This run uses the IHP SG13G2 PDK with a modified .lib file. The gates' delay, capacitance and power values were changed, so the results differ from those of the original IHP SG13G2. The other PDK files (.lef, .gds, wire RC) are unchanged.

**config.mk**
```make
export PLATFORM = ihp-sg13g2
export DESIGN_NAME = noc_bridge_vc
export DESIGN_NICKNAME = d
export VERILOG_FILES = /design/src/rtl/noc_bridge_vc.sv
export SDC_FILE = /design/constraint.sdc
export NUM_CORES = 1
export LEC_CHECK = 0
export BUFFER_PORTS_ARGS = -buffer_cell sg13g2_buf_2
export CORE_UTILIZATION = 25
export CTS_CLUSTER_DIAMETER = 100
export DETAILED_ROUTE_END_ITERATION = 16
export LIB_FILES = /design/modified/sg13g2_stdcell_typ_1p20V_25C.lib
export PLACE_DENSITY = 0.44
export SKIP_CTS_REPAIR_TIMING = 1
export SLEW_MARGIN = 20
export SYNTH_ARGS = -nofsm -noshare
export SYNTH_HDL_FRONTEND = slang
export SYNTH_SLANG_ARGS = --single-unit
```
**constraint.sdc**
```tcl
create_clock -name noc_clk -period 2.35 [get_ports noc_clk]
set_clock_uncertainty 0.15 [all_clocks]
set_input_delay 0.235 -clock noc_clk [delete_from_list [all_inputs] [get_ports noc_clk]]
set_output_delay 0.235 -clock noc_clk [all_outputs]
set_load 0.05 [all_outputs]
```
**src/rtl/noc_bridge_vc.sv**
```systemverilog
// noc_bridge_vc: buffers flits from a router output port in a first-word
// fall-through FIFO and steers each packet, whole and in order, to one of
// NUM_CH sender channels. The header flit carries the channel number.
// Packets with an out-of-range channel are dropped, and so are flits that
// arrive outside a packet. Both cases are counted in drop_cnt.
//
// Handshake: a flit moves on a rising edge where valid && ready are both
// high on the same port. Once valid is high it stays high with the same
// flit until that transfer. The one exception is a header waiting in IDLE,
// which is withdrawn if the target channel's VCready goes low.
module noc_bridge_vc #(
  parameter int DATA_W    = 32,
  parameter int NUM_CH    = 4,
  parameter int DEPTH     = 8,
  parameter int SEL_LSB   = 0,
  parameter int VC_THRESH = 2
) (
  input  logic                     noc_clk,
  input  logic                     rst_n,
  input  logic                     Noc_receive_valid,
  output logic                     Noc_receive_ready,
  input  logic [DATA_W-1:0]        Noc_receive_flit,
  output logic                     Noc_receive_VCready,
  input  logic                     Noc_receive_is_header,
  input  logic                     Noc_receive_is_tail,
  output logic [NUM_CH-1:0]        Noc_sender_valid,
  input  logic [NUM_CH-1:0]        Noc_sender_ready,
  output logic [NUM_CH*DATA_W-1:0] Noc_sender_flit,
  input  logic [NUM_CH-1:0]        Noc_sender_VCready,
  output logic [NUM_CH-1:0]        Noc_sender_is_header,
  output logic [NUM_CH-1:0]        Noc_sender_is_tail,
  output logic [7:0]               drop_cnt,
  output logic [1:0]               dbg_state
);

  localparam int CH_W  = (NUM_CH > 1) ? $clog2(NUM_CH) : 1;
  localparam int PTR_W = $clog2(DEPTH);
  localparam int ENT_W = DATA_W + 2;
  localparam logic [PTR_W:0] DEPTH_C = (PTR_W+1)'(DEPTH);

  typedef enum logic [1:0] {
    IDLE = 2'd0,
    SEND = 2'd1,
    DROP = 2'd2
  } state_t;

  // Each FIFO entry is {is_header, is_tail, flit}.
  logic [ENT_W-1:0]  mem [DEPTH];
  logic [PTR_W-1:0]  wr_ptr;
  logic [PTR_W-1:0]  rd_ptr;
  logic [PTR_W:0]    count;
  logic [PTR_W:0]    free_cnt;
  logic              wr_en;
  logic              rd_en;
  logic              empty;

  logic [ENT_W-1:0]  head;
  logic [DATA_W-1:0] head_flit;
  logic              head_hdr;
  logic              head_tail;
  logic [CH_W-1:0]   sel;
  logic              sel_bad;

  state_t            state;
  state_t            state_nxt;
  logic [CH_W-1:0]   cur_ch;
  logic [CH_W-1:0]   ch_nxt;
  logic              drop_inc;
  logic [NUM_CH-1:0] valid_vec;

  assign empty     = (count == '0);
  assign free_cnt  = DEPTH_C - count;
  assign wr_en     = Noc_receive_valid && Noc_receive_ready;
  assign head      = mem[rd_ptr];
  assign head_hdr  = head[DATA_W+1];
  assign head_tail = head[DATA_W];
  assign head_flit = head[DATA_W-1:0];
  assign sel       = head_flit[SEL_LSB +: CH_W];
  assign sel_bad   = (int'(sel) >= NUM_CH);

  // Receive-side flow control comes straight from the count register, so a
  // slot freed by a read in a full cycle only reopens ready on the next one.
  assign Noc_receive_ready   = (count != DEPTH_C);
  assign Noc_receive_VCready = (int'(free_cnt) >= VC_THRESH);

  // FIFO storage; contents need no reset because count gates every use.
  always_ff @(posedge noc_clk) begin
    if (wr_en) begin
      mem[wr_ptr] <= {Noc_receive_is_header, Noc_receive_is_tail, Noc_receive_flit};
    end
  end

  // FIFO pointers and occupancy; pointers wrap modulo DEPTH.
  always_ff @(posedge noc_clk or negedge rst_n) begin
    if (!rst_n) begin
      wr_ptr <= '0;
      rd_ptr <= '0;
      count  <= '0;
    end else begin
      if (wr_en) wr_ptr <= wr_ptr + 1'b1;
      if (rd_en) rd_ptr <= rd_ptr + 1'b1;
      case ({wr_en, rd_en})
        2'b10:   count <= count + 1'b1;
        2'b01:   count <= count - 1'b1;
        default: count <= count;
      endcase
    end
  end

  // Steering state, locked channel and saturating drop counter.
  always_ff @(posedge noc_clk or negedge rst_n) begin
    if (!rst_n) begin
      state    <= IDLE;
      cur_ch   <= '0;
      drop_cnt <= '0;
    end else begin
      state  <= state_nxt;
      cur_ch <= ch_nxt;
      if (drop_inc && (drop_cnt != 8'hFF)) drop_cnt <= drop_cnt + 8'd1;
    end
  end

  // Next state, pops and per-channel valid from the FIFO head.
  always_comb begin
    state_nxt = state;
    ch_nxt    = cur_ch;
    rd_en     = 1'b0;
    drop_inc  = 1'b0;
    valid_vec = '0;
    case (state)
      IDLE: begin
        if (!empty) begin
          if (!head_hdr) begin
            // Flit outside any packet: discard it as a one-flit drop.
            rd_en    = 1'b1;
            drop_inc = 1'b1;
          end else if (sel_bad) begin
            rd_en    = 1'b1;
            drop_inc = 1'b1;
            if (!head_tail) state_nxt = DROP;
          end else begin
            // A new packet may only start on a channel that has VC space.
            for (int c = 0; c < NUM_CH; c++) begin
              if (int'(sel) == c) valid_vec[c] = Noc_sender_VCready[c];
            end
            if (|(valid_vec & Noc_sender_ready)) begin
              rd_en  = 1'b1;
              ch_nxt = sel;
              if (!head_tail) state_nxt = SEND;
            end
          end
        end
      end
      SEND: begin
        // Mid-packet the header flag is ignored; only the tail ends it.
        for (int c = 0; c < NUM_CH; c++) begin
          if (int'(cur_ch) == c) valid_vec[c] = !empty;
        end
        if (|(valid_vec & Noc_sender_ready)) begin
          rd_en = 1'b1;
          if (head_tail) state_nxt = IDLE;
        end
      end
      DROP: begin
        if (!empty) begin
          rd_en = 1'b1;
          if (head_tail) state_nxt = IDLE;
        end
      end
      default: state_nxt = IDLE;
    endcase
  end

  assign Noc_sender_valid     = valid_vec;
  assign Noc_sender_flit      = {NUM_CH{head_flit}};
  assign Noc_sender_is_header = valid_vec & {NUM_CH{head_hdr}};
  assign Noc_sender_is_tail   = valid_vec & {NUM_CH{head_tail}};
  assign dbg_state            = state;

endmodule
```
**ihp-sg13g2_excerpts/config.mk**
```make
# Some lines of ihp-sg13g2/config.mk
# A value set with ?= is a default, which the design's own settings replace.
export DONT_USE_CELLS += \
sg13g2_lgcp_1 \
sg13g2_sighold \
sg13g2_slgcp_1 \
sg13g2_dfrbp_2
export MIN_ROUTING_LAYER    ?= Metal2
export MAX_ROUTING_LAYER    ?= Metal5
```
**ihp-sg13g2_excerpts/tech.lef**
```lef
# Some lines of ihp-sg13g2/lef/sg13g2_tech.lef
LAYER Metal2
  TYPE ROUTING ;
  DIRECTION VERTICAL ;
  PITCH 0.48 ;
  WIDTH 0.20 ;
END Metal2
LAYER Metal3
  TYPE ROUTING ;
  DIRECTION HORIZONTAL ;
  PITCH 0.42 ;
  WIDTH 0.20 ;
END Metal3
LAYER Metal4
  TYPE ROUTING ;
  DIRECTION VERTICAL ;
  PITCH 0.48 ;
  WIDTH 0.20 ;
END Metal4
LAYER Metal5
  TYPE ROUTING ;
  DIRECTION HORIZONTAL ;
  PITCH 0.42 ;
  WIDTH 0.20 ;
END Metal5
# Some lines of ihp-sg13g2/lef/sg13g2_stdcell.lef
SITE CoreSite
  CLASS CORE ;
  SIZE 0.48 BY 3.78 ;
END CoreSite
```
**ihp-sg13g2_excerpts/setRC.tcl**
```tcl
# Some lines of ihp-sg13g2/setRC.tcl
# kohm/um and pF/um, for estimates until the routed wires are extracted.
set_layer_rc -layer Metal2 -resistance 2.53519E-03 -capacitance 1.69121E-04
set_layer_rc -layer Metal3 -resistance 1.54329E-03 -capacitance 1.82832E-04
set_layer_rc -layer Metal4 -resistance 6.31424E-04 -capacitance 1.66454E-04
set_layer_rc -layer Metal5 -resistance 6.84051E-04 -capacitance 8.57431E-05
set_wire_rc -signal -resistance 2.07259E-03 -capacitance 1.73072E-04
set_wire_rc -clock -resistance 2.48603E-03 -capacitance 1.44812E-04
```
**ihp-sg13g2_excerpts/modified/cells.lib**
```liberty
/* Modified .lib (not the original IHP SG13G2 values) */
/* An excerpt, not the whole library; the values are the modified ones that the flow read. It holds,
   for a selection of cell families, the type with the most instances after synthesis of run 1. It
   also covers part of the worst setup path after synthesis of run 1. Some of that path's arcs have
   their delay table, with only the index points near the path's slews and loads. Of an arc's
   conditions, only those that set its delay on the path are kept. The other tables are samples, cut
   to their first index points. Everything else is left out. */
/* /design/modified/sg13g2_stdcell_typ_1p20V_25C.lib (modified) */
library (sg13g2_stdcell_typ_1p20V_25C) {
  delay_model : table_lookup;
  capacitive_load_unit (1,pf);
  leakage_power_unit : "1pW";
  time_unit : "1ns";
  voltage_unit : "1V";
  nom_voltage : 1.2;
  power_lut_template (POWER_7x7ds1) {
    variable_1 : input_transition_time;
    variable_2 : total_output_net_capacitance;
  }
  lu_table_template (TIMING_DELAY_7x7ds1) {
    variable_1 : input_net_transition;
    variable_2 : total_output_net_capacitance;
  }
  power_lut_template (passive_POWER_7x1ds1) {
    variable_1 : input_transition_time;
  }
  cell (sg13g2_a21oi_1) {
    area : 9.072;
    cell_leakage_power : 138.517;
    pin (Y) {
      direction : "output";
      function : "!((A1*A2)+B1)";
      max_capacitance : 0.3;
      timing () {
        related_pin : "A1";
        timing_sense : negative_unate;
        timing_type : combinational;
        cell_rise (TIMING_DELAY_7x7ds1) {
          index_1 ("0.0186, 0.0966, 0.174");
          index_2 ("0.001, 0.0234");
          values ( \
            "0.0398737, 0.151898", \
            "0.0617506, 0.179488", \
            "0.0737261, 0.202684" \
          );
        }
      }
    }
    pin (A1) {
      direction : "input";
      capacitance : 0.00340573;
    }
    pin (A2) {
      direction : "input";
      capacitance : 0.00344592;
    }
    pin (B1) {
      direction : "input";
      capacitance : 0.00325247;
    }
  }
  cell (sg13g2_and2_1) {
    area : 9.072;
    cell_leakage_power : 83.9421;
    pin (X) {
      direction : "output";
      function : "(A*B)";
      max_capacitance : 0.3;
      timing () {
        related_pin : "A";
        timing_sense : positive_unate;
        timing_type : combinational;
        cell_rise (TIMING_DELAY_7x7ds1) {
          index_1 ("0.0186, 0.0966, 0.174");
          index_2 ("0.001, 0.0234");
          values ( \
            "0.078894, 0.160748", \
            "0.1172, 0.200212", \
            "0.142337, 0.226332" \
          );
        }
      }
    }
    pin (A) {
      direction : "input";
      capacitance : 0.00256799;
    }
    pin (B) {
      direction : "input";
      capacitance : 0.00256148;
    }
  }
  cell (sg13g2_buf_1) {
    area : 7.2576;
    cell_leakage_power : 62.8807;
    pin (X) {
      direction : "output";
      function : "A";
      max_capacitance : 0.3;
      timing () {
        related_pin : "A";
        timing_sense : positive_unate;
        timing_type : combinational;
        cell_rise (TIMING_DELAY_7x7ds1) {
          index_1 ("0.0186, 0.0966, 0.174");
          index_2 ("0.108, 0.18");
          values ( \
            "0.389576, 0.611852", \
            "0.427377, 0.649545", \
            "0.451162, 0.673667" \
          );
        }
        cell_fall (TIMING_DELAY_7x7ds1) {
          index_1 ("0.0966, 0.174, 0.3294");
          index_2 ("0.0234, 0.039, 0.0648, 0.108");
          values ( \
            "0.157771, 0.196564, 0.260323, 0.366872", \
            "0.181445, 0.220359, 0.284288, 0.390793", \
            "0.215994, 0.254803, 0.318802, 0.425343" \
          );
        }
      }
      internal_power () {
        related_pin : "A";
        rise_power (POWER_7x7ds1) {
          index_1 ("0.0186, 0.0966");
          index_2 ("0.001, 0.0234, 0.039");
          values ( \
            "0.00480011, 0.00514451, 0.00513567", \
            "0.00457216, 0.00485445, 0.00491896" \
          );
        }
      }
    }
    pin (A) {
      direction : "input";
      capacitance : 0.00278397;
    }
  }
  cell (sg13g2_buf_8) {
    area : 23.5872;
    pin (X) {
      direction : "output";
      function : "A";
      max_capacitance : 2.4;
      timing () {
        related_pin : "A";
        timing_sense : positive_unate;
        timing_type : combinational;
        cell_rise (TIMING_DELAY_7x7ds1) {
          index_1 ("0.0186, 0.0966");
          index_2 ("0.001, 0.1872, 0.312");
          values ( \
            "0.0620161, 0.142869, 0.191562", \
            "0.103983, 0.186141, 0.234668" \
          );
        }
      }
    }
    pin (A) {
      direction : "input";
      capacitance : 0.0105359;
    }
  }
  cell (sg13g2_dfrbpq_1) {
    area : 48.9888;
    cell_leakage_power : 285.889;
    pin (Q) {
      direction : "output";
      function : "IQ";
      max_capacitance : 0.3;
      timing () {
        related_pin : "CLK";
        timing_sense : non_unate;
        timing_type : rising_edge;
        cell_rise (TIMING_DELAY_7x7ds1) {
          index_1 ("0.0186, 0.0966");
          index_2 ("0.001, 0.0234");
          values ( \
            "0.132865, 0.188323", \
            "0.164801, 0.220747" \
          );
        }
      }
    }
    pin (CLK) {
      direction : "input";
      capacitance : 0.00240962;
      internal_power () {
        rise_power (passive_POWER_7x1ds1) {
          index_1 ("0.0186, 0.0966");
          values ( \
            "0.0082851, 0.00799537" \
          );
        }
      }
    }
    pin (D) {
      direction : "input";
      capacitance : 0.00123507;
    }
    pin (RESET_B) {
      direction : "input";
      capacitance : 0.00442539;
    }
    ff (IQ,IQN) {
      clear : "RESET_B'";
      clocked_on : "CLK";
      next_state : "D";
    }
  }
  cell (sg13g2_inv_1) {
    area : 5.4432;
    cell_leakage_power : 47.2524;
    pin (Y) {
      direction : "output";
      function : "!(A)";
      max_capacitance : 0.3;
      timing () {
        related_pin : "A";
        timing_sense : negative_unate;
        timing_type : combinational;
        cell_rise (TIMING_DELAY_7x7ds1) {
          index_1 ("0.0186, 0.0966, 0.174");
          index_2 ("0.001, 0.0234");
          values ( \
            "0.0185082, 0.0764072", \
            "0.0358501, 0.114641", \
            "0.0445134, 0.144927" \
          );
        }
      }
    }
    pin (A) {
      direction : "input";
      capacitance : 0.00378503;
    }
  }
  cell (sg13g2_mux2_1) {
    area : 18.144;
    cell_leakage_power : 174.901;
    pin (X) {
      direction : "output";
      function : "(!S*A0)+(S*A1)";
      max_capacitance : 0.3;
      timing () {
        related_pin : "A1";
        timing_sense : positive_unate;
        timing_type : combinational;
        cell_fall (TIMING_DELAY_7x7ds1) {
          index_1 ("0.0186, 0.0966, 0.174");
          index_2 ("0.039, 0.0648, 0.108");
          values ( \
            "0.209285, 0.267736, 0.364094", \
            "0.242149, 0.300674, 0.397011", \
            "0.268573, 0.327502, 0.423945" \
          );
        }
      }
      internal_power () {
        related_pin : "S";
        rise_power (POWER_7x7ds1) {
          index_1 ("0.0186, 0.0966");
          index_2 ("0.001, 0.0234, 0.039");
          values ( \
            "0.0108014, 0.0112543, 0.011287", \
            "0.0106927, 0.0111226, 0.0111921" \
          );
        }
      }
    }
    pin (A0) {
      direction : "input";
      capacitance : 0.00319763;
    }
    pin (A1) {
      direction : "input";
      capacitance : 0.0033173;
    }
    pin (S) {
      direction : "input";
      capacitance : 0.00580786;
    }
  }
  cell (sg13g2_mux4_1) {
    area : 38.1024;
    pin (X) {
      direction : "output";
      function : "(A0*(!S0*!S1))+(A1*(S0*!S1))+(A2*(!S0*S1))+(A3*(S0*S1))";
      max_capacitance : 0.3;
      timing () {
        related_pin : "S0";
        timing_sense : negative_unate;
        timing_type : combinational;
        when : "(A2 * !A3 * S1)";
        cell_fall (TIMING_DELAY_7x7ds1) {
          index_1 ("0.174, 0.3294, 0.6408, 1.263");
          index_2 ("0.001, 0.0234, 0.039");
          values ( \
            "0.259685, 0.3404, 0.380296", \
            "0.296848, 0.377372, 0.417106", \
            "0.352369, 0.433161, 0.472763", \
            "0.432988, 0.514317, 0.554269" \
          );
        }
      }
    }
    pin (A0) {
      direction : "input";
      capacitance : 0.00319976;
    }
    pin (A1) {
      direction : "input";
      capacitance : 0.0031737;
    }
    pin (A2) {
      direction : "input";
      capacitance : 0.00319821;
    }
    pin (A3) {
      direction : "input";
      capacitance : 0.00326923;
    }
    pin (S0) {
      direction : "input";
      capacitance : 0.0094861;
    }
    pin (S1) {
      direction : "input";
      capacitance : 0.00577076;
    }
  }
  cell (sg13g2_nand2_1) {
    area : 7.2576;
    cell_leakage_power : 72.3086;
    pin (Y) {
      direction : "output";
      function : "!(A*B)";
      max_capacitance : 0.3;
      timing () {
        related_pin : "A";
        timing_sense : negative_unate;
        timing_type : combinational;
        cell_rise (TIMING_DELAY_7x7ds1) {
          index_1 ("0.0186, 0.0966, 0.174");
          index_2 ("0.001, 0.0234, 0.039");
          values ( \
            "0.025217, 0.0964149, 0.144407", \
            "0.0485132, 0.143759, 0.193463", \
            "0.060139, 0.181272, 0.236912" \
          );
        }
      }
    }
    pin (A) {
      direction : "input";
      capacitance : 0.00297251;
    }
    pin (B) {
      direction : "input";
      capacitance : 0.00306746;
    }
  }
  cell (sg13g2_nor2_1) {
    area : 7.2576;
    cell_leakage_power : 73.8019;
    pin (Y) {
      direction : "output";
      function : "!(A+B)";
      max_capacitance : 0.3;
      timing () {
        related_pin : "A";
        timing_sense : negative_unate;
        timing_type : combinational;
        cell_rise (TIMING_DELAY_7x7ds1) {
          index_1 ("0.0186, 0.0966, 0.174");
          index_2 ("0.001, 0.0234");
          values ( \
            "0.0478206, 0.197125", \
            "0.0747961, 0.232606", \
            "0.0894535, 0.263563" \
          );
        }
      }
    }
    pin (A) {
      direction : "input";
      capacitance : 0.00264539;
    }
    pin (B) {
      direction : "input";
      capacitance : 0.00253958;
    }
  }
  cell (sg13g2_o21ai_1) {
    area : 9.072;
    cell_leakage_power : 105.111;
    pin (Y) {
      direction : "output";
      function : "!((A1+A2)*B1)";
      max_capacitance : 0.3;
      timing () {
        related_pin : "A1";
        timing_sense : negative_unate;
        timing_type : combinational;
        cell_rise (TIMING_DELAY_7x7ds1) {
          index_1 ("0.0186, 0.0966");
          index_2 ("0.001, 0.0234");
          values ( \
            "0.0601573, 0.201264", \
            "0.0858135, 0.230429" \
          );
        }
      }
    }
    pin (A1) {
      direction : "input";
      capacitance : 0.00313554;
    }
    pin (A2) {
      direction : "input";
      capacitance : 0.00310676;
    }
    pin (B1) {
      direction : "input";
      capacitance : 0.00298496;
    }
  }
  cell (sg13g2_or4_2) {
    area : 16.3296;
    cell_leakage_power : 136.068;
    pin (X) {
      direction : "output";
      function : "(A+B+C+D)";
      max_capacitance : 0.6;
      timing () {
        related_pin : "A";
        timing_sense : positive_unate;
        timing_type : combinational;
        cell_rise (TIMING_DELAY_7x7ds1) {
          index_1 ("0.0186, 0.0966, 0.174");
          index_2 ("0.001, 0.0468");
          values ( \
            "0.0652805, 0.128803", \
            "0.103403, 0.167136", \
            "0.131155, 0.1964" \
          );
        }
      }
    }
    pin (A) {
      direction : "input";
      capacitance : 0.00228545;
    }
    pin (B) {
      direction : "input";
      capacitance : 0.00222067;
    }
    pin (C) {
      direction : "input";
      capacitance : 0.00219251;
    }
    pin (D) {
      direction : "input";
      capacitance : 0.00211647;
    }
  }
  cell (sg13g2_tiehi) {
    area : 7.2576;
    cell_leakage_power : 55.1628;
    pin (L_HI) {
      direction : "output";
      function : "1";
    }
  }
  cell (sg13g2_xnor2_1) {
    area : 14.5152;
    cell_leakage_power : 118.808;
    pin (Y) {
      direction : "output";
      function : "!(A^B)";
      max_capacitance : 0.3;
      timing () {
        related_pin : "A";
        timing_sense : non_unate;
        timing_type : combinational;
        cell_rise (TIMING_DELAY_7x7ds1) {
          index_1 ("0.0186, 0.0966, 0.174");
          index_2 ("0.001, 0.0234");
          values ( \
            "0.0712589, 0.244204", \
            "0.107339, 0.286344", \
            "0.129752, 0.322741" \
          );
        }
      }
    }
    pin (A) {
      direction : "input";
      capacitance : 0.0053407;
    }
    pin (B) {
      direction : "input";
      capacitance : 0.00483389;
    }
  }
}
```
(results with the modified .lib)
The excerpt's cells in the synthesized netlist of run 1.
Instances and area: mux2_1 (number 310, total area 5624.6 um^2); dfrbpq_1 (number 293, total area 14353.7 um^2); buf_1 (number 147, total area 1066.9 um^2); mux4_1 (number 69, total area 2629.1 um^2); nor2_1 (number 20, total area 145.2 um^2); nand2_1 (number 15, total area 108.9 um^2); xnor2_1 (number 11, total area 159.7 um^2); inv_1 (number 8, total area 43.5 um^2); buf_8 (number 7, total area 165.1 um^2); a21oi_1 (number 6, total area 54.4 um^2); and2_1 (number 6, total area 54.4 um^2); o21ai_1 (number 5, total area 45.4 um^2); or4_2 (number 1, total area 16.3 um^2); tiehi (number 1, total area 7.3 um^2); types not in the excerpt (22) (number 86, total area 1137.6 um^2); total (number 985, total area 25612.0 um^2).

Cell delays on the worst setup path before layout of run 1. Ideal clock, no wire load.

Path type: register to output. Clock arrival at the launching flip-flop: 0.0000 ns.

Arc by arc: dfrbpq_1 (pins CLK->Q, edges rise->rise, input transition 0.0000 ns, fanout 1, load 0.0107 pF, cell delay 0.1492 ns, output arrival 0.1492 ns); buf_8 (pins A->X, edges rise->rise, input transition 0.0463 ns, fanout 8, load 0.0572 pF, cell delay 0.1014 ns, output arrival 0.2507 ns); buf_8 (pins A->X, edges rise->rise, input transition 0.0472 ns, fanout 10, load 0.0806 pF, cell delay 0.1122 ns, output arrival 0.3629 ns); buf_1 (pins A->X, edges rise->rise, input transition 0.0597 ns, fanout 10, load 0.1130 pF, cell delay 0.4251 ns, output arrival 0.7880 ns); mux4_1 (pins S0->X, edges rise->fall, input transition 0.5167 ns, fanout 1, load 0.0033 pF, cell delay 0.3384 ns, output arrival 1.1264 ns); mux2_1 (pins A1->X, edges fall->fall, input transition 0.0504 ns, fanout 4, load 0.0582 pF, cell delay 0.2663 ns, output arrival 1.3927 ns); buf_1 (pins A->X, edges fall->fall, input transition 0.1916 ns, fanout 1, load 0.0500 pF, cell delay 0.2515 ns, output arrival 1.6442 ns).

Data arrival time: 1.6442 ns. Required time: 1.9650 ns. Path slack: 0.3208 ns.

(results with the modified .lib)
==> key figures, run 1 <==
Status
  • Run status: finished clean

Critical path
  • Cell-by-cell listing of the critical path: buf_8, mux4_1, mux2_2, nor2b_2, and4_1, a21oi_1, nor2_1, buf_4
  • Crit path buffers/inverters: 2
  • CP delay by family, top: simple AND/OR/NAND/NOR gates
  • Register-to-Register Path Depth: 6
  • Worst Setup Path Type: reg -> out
  • Data required time at the worst endpoint: 1970 ps
  • Kind of start point of the critical path: flip-flop
  • Delay of the slowest cell on the worst path: 220 ps
  • Critical Path Slowest Stage Cell: sg13g2_and4_1
  • Crit path depth: 8
  • Maximum fanout count along the critical path: 8
  • Data arrival time of the critical path: 1800 ps
  • Crit path capture type: output pin

Clock network
  • CTS Root Buffer Type: sg13g2_buf_16
  • Clock tree from TritonCTS: done
  • Total clock buffers created by CTS: 47
  • Later-pin clock latency in the skew report: 330 ps
  • Clock Sink Count: 293
  • H-tree lvl count: 3
  • Clock slew at reported path FFs: around 30 ps
  • Clock Tree Buf Depth: 3

Yosys
  • Synth Warn #: 1
  • Register area share after synthesis: 56.04%
  • Post-synthesis mux area share: 32.54%
  • Primary flip-flop cell chosen by synthesis mapping: sg13g2_dfrbpq_1
  • Synth Cell Area: 25,610 um2
  • Combinational family with the most area after synthesis: multiplexers
  • Post-synthesis simple-gate area fraction: 2.614%
  • Synthesized-area fraction occupied by ao, oa, aoi and oai cells: 0.6940%
  • Instance count of the mapped netlist: 985
  • Count of different cell masters after synthesis: 36
  • Synthesis-stage register bit count: 293
  • Mean post-synth cell area: 26.00 um2
  • Fraction of synthesized cell area in xor and xnor cells: 0.8501%

Detailed routing
  • Amount of wire on Metal3 after detailed routing: 26,720 um
  • Router iterations before antenna repair: 4
  • Detailed-route wire length per cell: 34.73 um
  • Via density per instance: 5.623
  • Post-route ant nets: 0
  • Metal4 WL: ~73 um
  • Number of remaining DRC errors: 0
  • Via count: 8,091
  • Metal2 Routed Length: 23,180 um
  • Iteration-0 DRC count of the detailed router: ~190
  • Aggregate routed wire length: 49,980 um

Min path
  • Worst min-delay path category: reg -> reg
  • Hold-critical path depth: 1

Timing
  • Final period util: 93.08%
  • Crit path time final: 2187 ps
  • Max Clock Freq: 457.2 MHz
  • Final number of hold-violating endpoints: 0
  • Tightest slew margin relative to the limit: 71.50%
  • Smallest hold slack: 111.7 ps
  • Transition time of the tightest slew-check pin: 714.6 ps
  • Fin. max-slew vios: 0
  • Total setup violations reported at the end of the flow: 0
  • Pins over their fanout limit: 0

Final layout
  • Register area: 14,360 um2
  • Filler cell count in the final layout: around 6,400
  • Area used by multi-input combinational logic: 9404 um2
  • Leading cell type in the layout, fill and taps excluded: sg13g2_mux2_1
  • Share of cells above drive strength 1: 21.20%
  • Synthesis-to-finish area growth: 22.43%
  • Post-route standard cell area excluding fillers: 31,360 um2
  • Fin nets: 1,480
  • Most used cells in the layout excluding fill and tap cells: 310 x sg13g2_mux2_1, 290 x sg13g2_dfrbpq_1, 272 x sg13g2_tiehi, 218 x sg13g2_buf_2, 69 x sg13g2_mux4_1
  • Utilization after layout: between 30% and 40%
  • Diodes inserted: 0

Floorplanning
  • Starting utilization of the core area: 25.23%
  • Die Height: 355.1 um
  • Die outline width: approximately 360 um
  • Number of well taps: 0
  • DIE AREA: 126,100 um2
  • Core Box Area: 101,500 um2
  • FP Rows: 84
  • Boundary pin count: approximately 200

Global route
  • Pin count of the biggest net entering global routing: 9
  • Number of antenna violations at the first check in global routing: 0
  • Number of global-route vias before repair: a little over 9,000
  • First-pass GRT wire length: 72,870 um
  • Residual overflow from global routing: 0
  • Gr usage total: ~5%

Place
  • Cell area after placement: 28,400 um2
  • Placed wire-length estimate after detailed placement: 36,910 um
  • Port Buffers: 195
  • Last weighted congestion value of the routability-driven placer: 0.5507

Flow run
  • Max-cap violations: 0
## cell families (layout without fill, tap and decap cells)
family,Yosys count,after routing
AO/OA/AOI/OAI,17,17
XOR/XNOR,15,15
buffers and inverters,201,384
flip-flops,293,293
multiplexers,383,383
other,2,273
AND/OR/NAND/NOR,74,74
## sequential cells by signal (all words and copies together), names as in the netlist
signal,cells
mem,272
rd_ptr,3
count,4
wr_ptr,3
dbg_state,1
cur_ch,2
drop_cnt,8
## final timing paths
| kind | startpoint | to | slack (ps) |
|---|---|---|---|
| max | rd_ptr[1] | Noc_sender_is_header[2] | 160 |
| min | drop_cnt[7] | drop_cnt[7] | 110 |
| max reg2reg | count[1] | mem[0][6] | 400 |
| min reg2reg | drop_cnt[7] | drop_cnt[7] | 110 |
| max in group asynchronous | rst_n | wr_ptr[2] | 1120 |
| min in group asynchronous | rst_n | drop_cnt[3] | 390 |
## synth_stat cells, types with 7 or more instances
library cell / n / area [um2]
sg13g2_buf_8: 7 / 165.1
sg13g2_mux4_1: 69 / 2629
sg13g2_nor2_1: 20 / 145.2
sg13g2_xnor2_1: 11 / 159.7
sg13g2_buf_2: 22 / 199.6
sg13g2_nand3_1: 9 / 81.65
sg13g2_inv_1: 8 / 43.55
sg13g2_buf_4: 13 / 188.7
sg13g2_nand2_1: 15 / 108.9
sg13g2_mux2_1: 310 / 5625
sg13g2_buf_1: 147 / 1067
sg13g2_dfrbpq_1: 293 / 14350
## layout make-up
| type | instances | share of cell area, % |
|---|---|---|
| Clock inverter | 1 | 0.03472 |
| Clock buffer | 52 | 7.204 |
| Multi-Input combinational cell | 489 | 29.99 |
| Timing Repair Buffer | 323 | 10.52 |
| Sequential cell | 293 | 45.79 |
| Tie cell | 273 | 6.319 |
| Inverter | 8 | 0.1389 |
## per-stage QoR
| stage | TNS, ps | cells | worst slack (ps) |
|---|---|---|---|
| floorplan | 0 | 1256 | 320.8 |
| global placement | 0 | 1349 | 282.8 |
| detailed placement | 0 | 1349 | 248.8 |
| CTS | -9973 | 1402 | -161.4 |
| global route | -0.7159 | 1439 | -0.7159 |
| finish | 0 | 1439 | 162.6 |
## metal layers
| metal | track usage (%) | share of wire (%) | vias up |
|---|---|---|---|
| Metal3 | 10.15 | 53 | 20 |
| Metal1 | - | - | 4377 |
| Metal4 | 0 | 0.15 | 0 |
| Metal5 | 0 | 0 | - |
| Metal2 | 10.35 | 46 | 3694 |
Power of run 1 is left out: the tool's default activity adds up to more than one toggle a clock period on the data nets, which glitch-free logic cannot reach.
==> run 2, diff against run 1 <==
PLACE_DENSITY = 0.46   (was 0.44)
clock period = 2 ns   (was 2.35 ns; I/O delays follow)
(results with the modified .lib)
==> key figures, run 2 (synthesized netlist as in run 1, its figures left out) <==
Global route
  • Number of antenna violations at the first check in global routing: 0
  • Pin count of the biggest net entering global routing: 9
  • Residual overflow from global routing: 0
  • First-pass GRT wire length: roughly 73,000 um
  • Gr usage total: 5.101%
  • Number of global-route vias before repair: 9,194

Detailed routing
  • Via density per instance: 5.532
  • Aggregate routed wire length: 49,590 um
  • Via count: 8,060
  • Iteration-0 DRC count of the detailed router: about 230
  • Number of remaining DRC errors: 0
  • Router iterations before antenna repair: 4
  • Post-route ant nets: 0
  • Detailed-route wire length per cell: 34.04 um

Clock network
  • Later-pin clock latency in the skew report: 330 ps
  • Clock Tree Buf Depth: 3
  • Clock slew at reported path FFs: 30 ps
  • H-tree lvl count: 3
  • Clock Sink Count: 293
  • Total clock buffers created by CTS: 49
  • Clock tree from TritonCTS: done
  • CTS Root Buffer Type: sg13g2_buf_16

Floorplanning
  • FP Rows: 84
  • DIE AREA: 126,100 um2
  • Core Box Area: 101,500 um2
  • Die Height: 355.1 um
  • Boundary pin count: 197
  • Number of well taps: 0
  • Die outline width: 355.1 um
  • Starting utilization of the core area: 25.23%

Timing
  • Final number of hold-violating endpoints: 0
  • Pins over their fanout limit: 0
  • Crit path time final: 1962 ps
  • Max Clock Freq: 509.7 MHz
  • RSZ-0062 raised after global routing: true
  • Final period util: 98.10%
  • Smallest hold slack: 98.98 ps
  • Total setup violations reported at the end of the flow: 0
  • Tightest slew margin relative to the limit: 87.85%
  • Transition time of the tightest slew-check pin: about 300 ps
  • Fin. max-slew vios: 0

Place
  • Placed Cells incl. Taps: 1,357
  • Placed wire-length estimate after detailed placement: 36,240 um
  • Last weighted congestion value of the routability-driven placer: 0.5520
  • Port Buffers: just under 200

Critical path
  • R2R setup slack: roughly 90 ps
  • Data arrival time of the critical path: 1610 ps
  • Crit path capture type: output pin
  • Startpoint of the worst setup timing path: rd_ptr[1]
  • R2r endpoint: rd_ptr[2]
  • Termination of the worst setup path: Noc_sender_valid[1]
  • Register-to-Register Path Depth: 9
  • Data required time at the worst endpoint: 1650 ps
  • Worst flop-to-flop path startpoint: rd_ptr[0]
  • Worst Setup Path Type: reg -> out
  • Maximum fanout count along the critical path: 7
  • Kind of start point of the critical path: flip-flop

Final layout
  • Flip-flop count of the largest register, all copies and words added: 272
  • Final non-filler cell total: 1,457
  • Leading cell type in the layout, fill and taps excluded: sg13g2_mux2_1
  • Fin nets: 1,496
  • Share of cells above drive strength 1: between 20% and 30%
  • Largest regs: mem: 272 flops, drop_cnt: 8 flops, count: 4 flops
  • Most flop-heavy register: mem
  • Filler cell count in the final layout: about 6,400
  • Synthesis-to-finish area growth: 27.78%
  • Most used cells in the layout excluding fill and tap cells: 300 x sg13g2_mux2_1, 290 x sg13g2_dfrbpq_1, 272 x sg13g2_tiehi, 130 x sg13g2_buf_2, 88 x sg13g2_buf_4
  • Diodes inserted: 0

Status
  • Run status: finished clean

Min path
  • Worst min-delay path category: in -> reg

Flow run
  • Max-cap violations: 0
run 2: cell types whose count changed in the layout (fill, tap and decap cells not counted), sizes merged:
| cell | before | now |
|---|---|---|
| buf | 339 | 356 |
| inv | 9 | 10 |
run 2: layout make-up:
| type | instances | area [um2] | share of cell area, % |
|---|---|---|---|
| clock inverters | 2 | 21.77 | 0.06653 |
| tie cells | 273 | 1981 | 6.054 |
| repair buffers | 337 | 4529 | 13.84 |
| multi-input cells | 489 | 9475 | 28.95 |
| inverters | 8 | 45.36 | 0.1386 |
| clock buffers | 55 | 2315 | 7.074 |
| flip-flops and latches | 293 | 14360 | 43.88 |
run 2: worst min-delay path by stage:
stage	start	to	slack, ps	depth (start not counted)
3_3_place_gp	drop_cnt[7]	drop_cnt[7]	110	1
4_1_cts	rst_n	drop_cnt[4]	-100	1
3_5_place_dp	drop_cnt[7]	drop_cnt[7]	110	1
2_1_floorplan	mem[2][0]	mem[2][0]	120	1
6_report	Noc_sender_VCready[2]	cur_ch[0]	100	5
5_1_grt	Noc_sender_VCready[2]	cur_ch[0]	70	5
run 2: worst max-delay path, stage by stage, from the launching register on:
cell	delay, ps
sg13g2_dfrbpq_2	240
sg13g2_mux4_1	270
sg13g2_mux2_2	160
sg13g2_nor2b_2	120
sg13g2_nor2b_2	110
sg13g2_a22oi_1	140
sg13g2_nor2_2	110
sg13g2_buf_8	120
run 2: per-layer routing:
| layer | track usage (%) | wire length [um] | up-vias |
|---|---|---|---|
| Metal5 | 0 | 0 | - |
| Metal4 | 0 | 42 | 0 |
| Metal3 | 9.658 | 25490 | 6 |
| Metal2 | 10.77 | 24060 | 3653 |
| Metal1 | - | - | 4401 |
run 2: per-stage QoR:
stage	TNS (ps)	setup slack [ps]	utilization (%)	instance area, um2
final	0	37.92	32.24	32730
after detailed placement	-43.15	-11.25	28.21	28640
after global placement	0	29.18	28.21	28640
after floorplan	0	5.754	-	27580
after global routing	-1051	-100.4	32.24	32730
after CTS	-41250	-403.3	30.52	30980
Power of run 2 is left out for the same reason.
==> run 3, diff against run 2 <==
CAP_MARGIN = 20   (was not set)
PLACE_DENSITY = 0.44   (was 0.46)
clock period = 1.95 ns   (was 2 ns; I/O delays follow)
(results with the modified .lib)
==> key figures, run 3 (synthesized netlist as in run 1, its figures left out) <==
Status
  • Run status: complete, but fails checks
  • Violations in the final reports: setup timing

Critical path
  • Worst Setup Path Type: reg -> out
  • Data required time at the worst endpoint: 1600 ps
  • Crit path capture type: output pin
  • Crit path buffers/inverters: 2
  • Cell-by-cell listing of the critical path: buf_8, mux4_1, mux2_2, nor2b_2, nor2b_2, a22oi_1, nor2_2, buf_8
  • Worst flop-to-flop path startpoint: rd_ptr[0]
  • Critical Path Slowest Stage Cell: sg13g2_dfrbpq_2
  • R2R setup slack: 90 ps
  • Register-to-Register Path Depth: 9
  • Delay of the slowest cell on the worst path: ~210 ps
  • CP delay by family, top: multiplexers
  • Data arrival time of the critical path: 1650 ps
  • R2r endpoint: rd_ptr[1]
  • Kind of start point of the critical path: flip-flop
  • Maximum fanout count along the critical path: 4

Final layout
  • Diodes inserted: 0
  • Filler cell count in the final layout: 6,348
  • Fin nets: between 1,000 and 1,500
  • Area used by multi-input combinational logic: 9480 um2
  • Leading cell type in the layout, fill and taps excluded: sg13g2_mux2_1
  • Most flop-heavy register: mem
  • Synthesis-to-finish area growth: 27.21%
  • Final non-filler cell total: 1,456
  • Largest regs: mem: 272 flops, drop_cnt: 8 flops, count: 4 flops
  • Most used cells in the layout excluding fill and tap cells: 295 x sg13g2_mux2_1, 290 x sg13g2_dfrbpq_1, 272 x sg13g2_tiehi, 156 x sg13g2_buf_2, 81 x sg13g2_buf_4
  • Register area: 14,360 um2
  • Share of cells above drive strength 1: 25.55%
  • Flip-flop count of the largest register, all copies and words added: 272

Detailed routing
  • Via count: 8,080
  • Router iterations before antenna repair: 4
  • Via density per instance: 5.549
  • Aggregate routed wire length: just over 50,000 um
  • Detailed-route wire length per cell: ~35 um
  • Iteration-0 DRC count of the detailed router: 260
  • Post-route ant nets: 0
  • Number of remaining DRC errors: 0

Flow run
  • Max-cap violations: 0

Clock network
  • Clock Sink Count: 293
  • Clock slew at reported path FFs: about 30 ps
  • Later-pin clock latency in the skew report: 330 ps
  • Clock Tree Buf Depth: 3
  • H-tree lvl count: 3
  • Total clock buffers created by CTS: between 40 and 50
  • Clock tree from TritonCTS: done
  • CTS Root Buffer Type: sg13g2_buf_16

Place
  • Placed wire-length estimate after detailed placement: 37,330 um
  • Last weighted congestion value of the routability-driven placer: 0.5437
  • Worst slack at placement: 17.13 ps
  • Placed Cells incl. Taps: 1,359
  • Port Buffers: 195

Floorplanning
  • Starting utilization of the core area: 25.23%
  • FP Rows: 84
  • Core Box Area: 101,500 um2
  • Number of well taps: 0
  • DIE AREA: around 130,000 um2
  • Boundary pin count: 197
  • Die Height: about 360 um
  • Die outline width: 355.1 um

Global route
  • Pin count of the biggest net entering global routing: 9
  • Residual overflow from global routing: 0
  • Gr usage total: between 5 and 6%
  • Number of global-route vias before repair: about 9,100
  • Number of antenna violations at the first check in global routing: 0
  • First-pass GRT wire length: 73,120 um

Timing
  • Max Clock Freq: 500.4 MHz
  • Pins over their fanout limit: 0
  • Fin. max-slew vios: 0
  • Crit path time final: 1998 ps
  • Tightest slew margin relative to the limit: 82.72%
  • Transition time of the tightest slew-check pin: 433.4 ps
  • RSZ-0062 raised after global routing: true
  • Smallest hold slack: 109.0 ps
  • Crit path setup slack, layout: -48.37 ps
  • Final number of hold-violating endpoints: 0
  • Total setup violations reported at the end of the flow: 8
  • Final period util: 102.5%

Min path
  • Worst min-delay path endpoint: cur_ch[0]
  • Hold-critical path depth: 5
  • Worst min-delay path category: in -> reg
  • Startpoint of the lowest-slack hold path: Noc_sender_VCready[2]
-- run 3: cell types whose count changed in the layout (fill, tap and decap cells not counted), sizes merged --
cell  before  now
inv       10    9
-- run 3: per-layer routing --
metal	vias up	global-route usage (%)	part of all wire [%]	wire [um]
Metal1	4402	-	-	-
Metal2	3662	10.75	48	24390
Metal3	16	9.870	52	25950
Metal4	0	0	0.077	39
Metal5	-	0	0	0
-- run 3: area by class of cell --
class                      instances  area share (%)
clock buffer                      54           7.000
clock inverter                     1         0.02228
inverter                           8          0.1337
multi-input combinational        489           29.10
sequential                       293           44.07
tie                              273           6.081
timing repair buffer             338           13.59
-- run 3: worst max path at each step --
stage / startpoint / to / slack (ps) / depth (start not counted)
3_5_place_dp: rd_ptr[1] / Noc_sender_flit[6] / 20 / 6
3_3_place_gp: rd_ptr[1] / Noc_sender_flit[42] / 80 / 6
4_1_cts: rd_ptr[1] / Noc_sender_flit[6] / -390 / 6
5_1_grt: rd_ptr[1] / Noc_sender_valid[1] / -160 / 8
6_report: rd_ptr[1] / Noc_sender_valid[1] / -50 / 8
2_1_floorplan: rd_ptr[0] / Noc_sender_flit[100] / -40 / 6
-- run 3: tightest hold or removal path: stages --
cell	delay, ps
sg13g2_buf_2	70
sg13g2_nand2_1	70
sg13g2_mux2_1	110
sg13g2_o21ai_1	60
sg13g2_nand2_1	30
-- run 3: stage by stage --
step	instance area [um2]	util, %	TNS, ps
global route	32580	32.10	-4367
global placement	28690	28.26	0
floorplan	27580	-	-3516
CTS	30980	30.52	-36470
finish	32580	32.10	-183.8
detailed placement	28690	28.26	0
Power of run 3 is left out for the same reason.
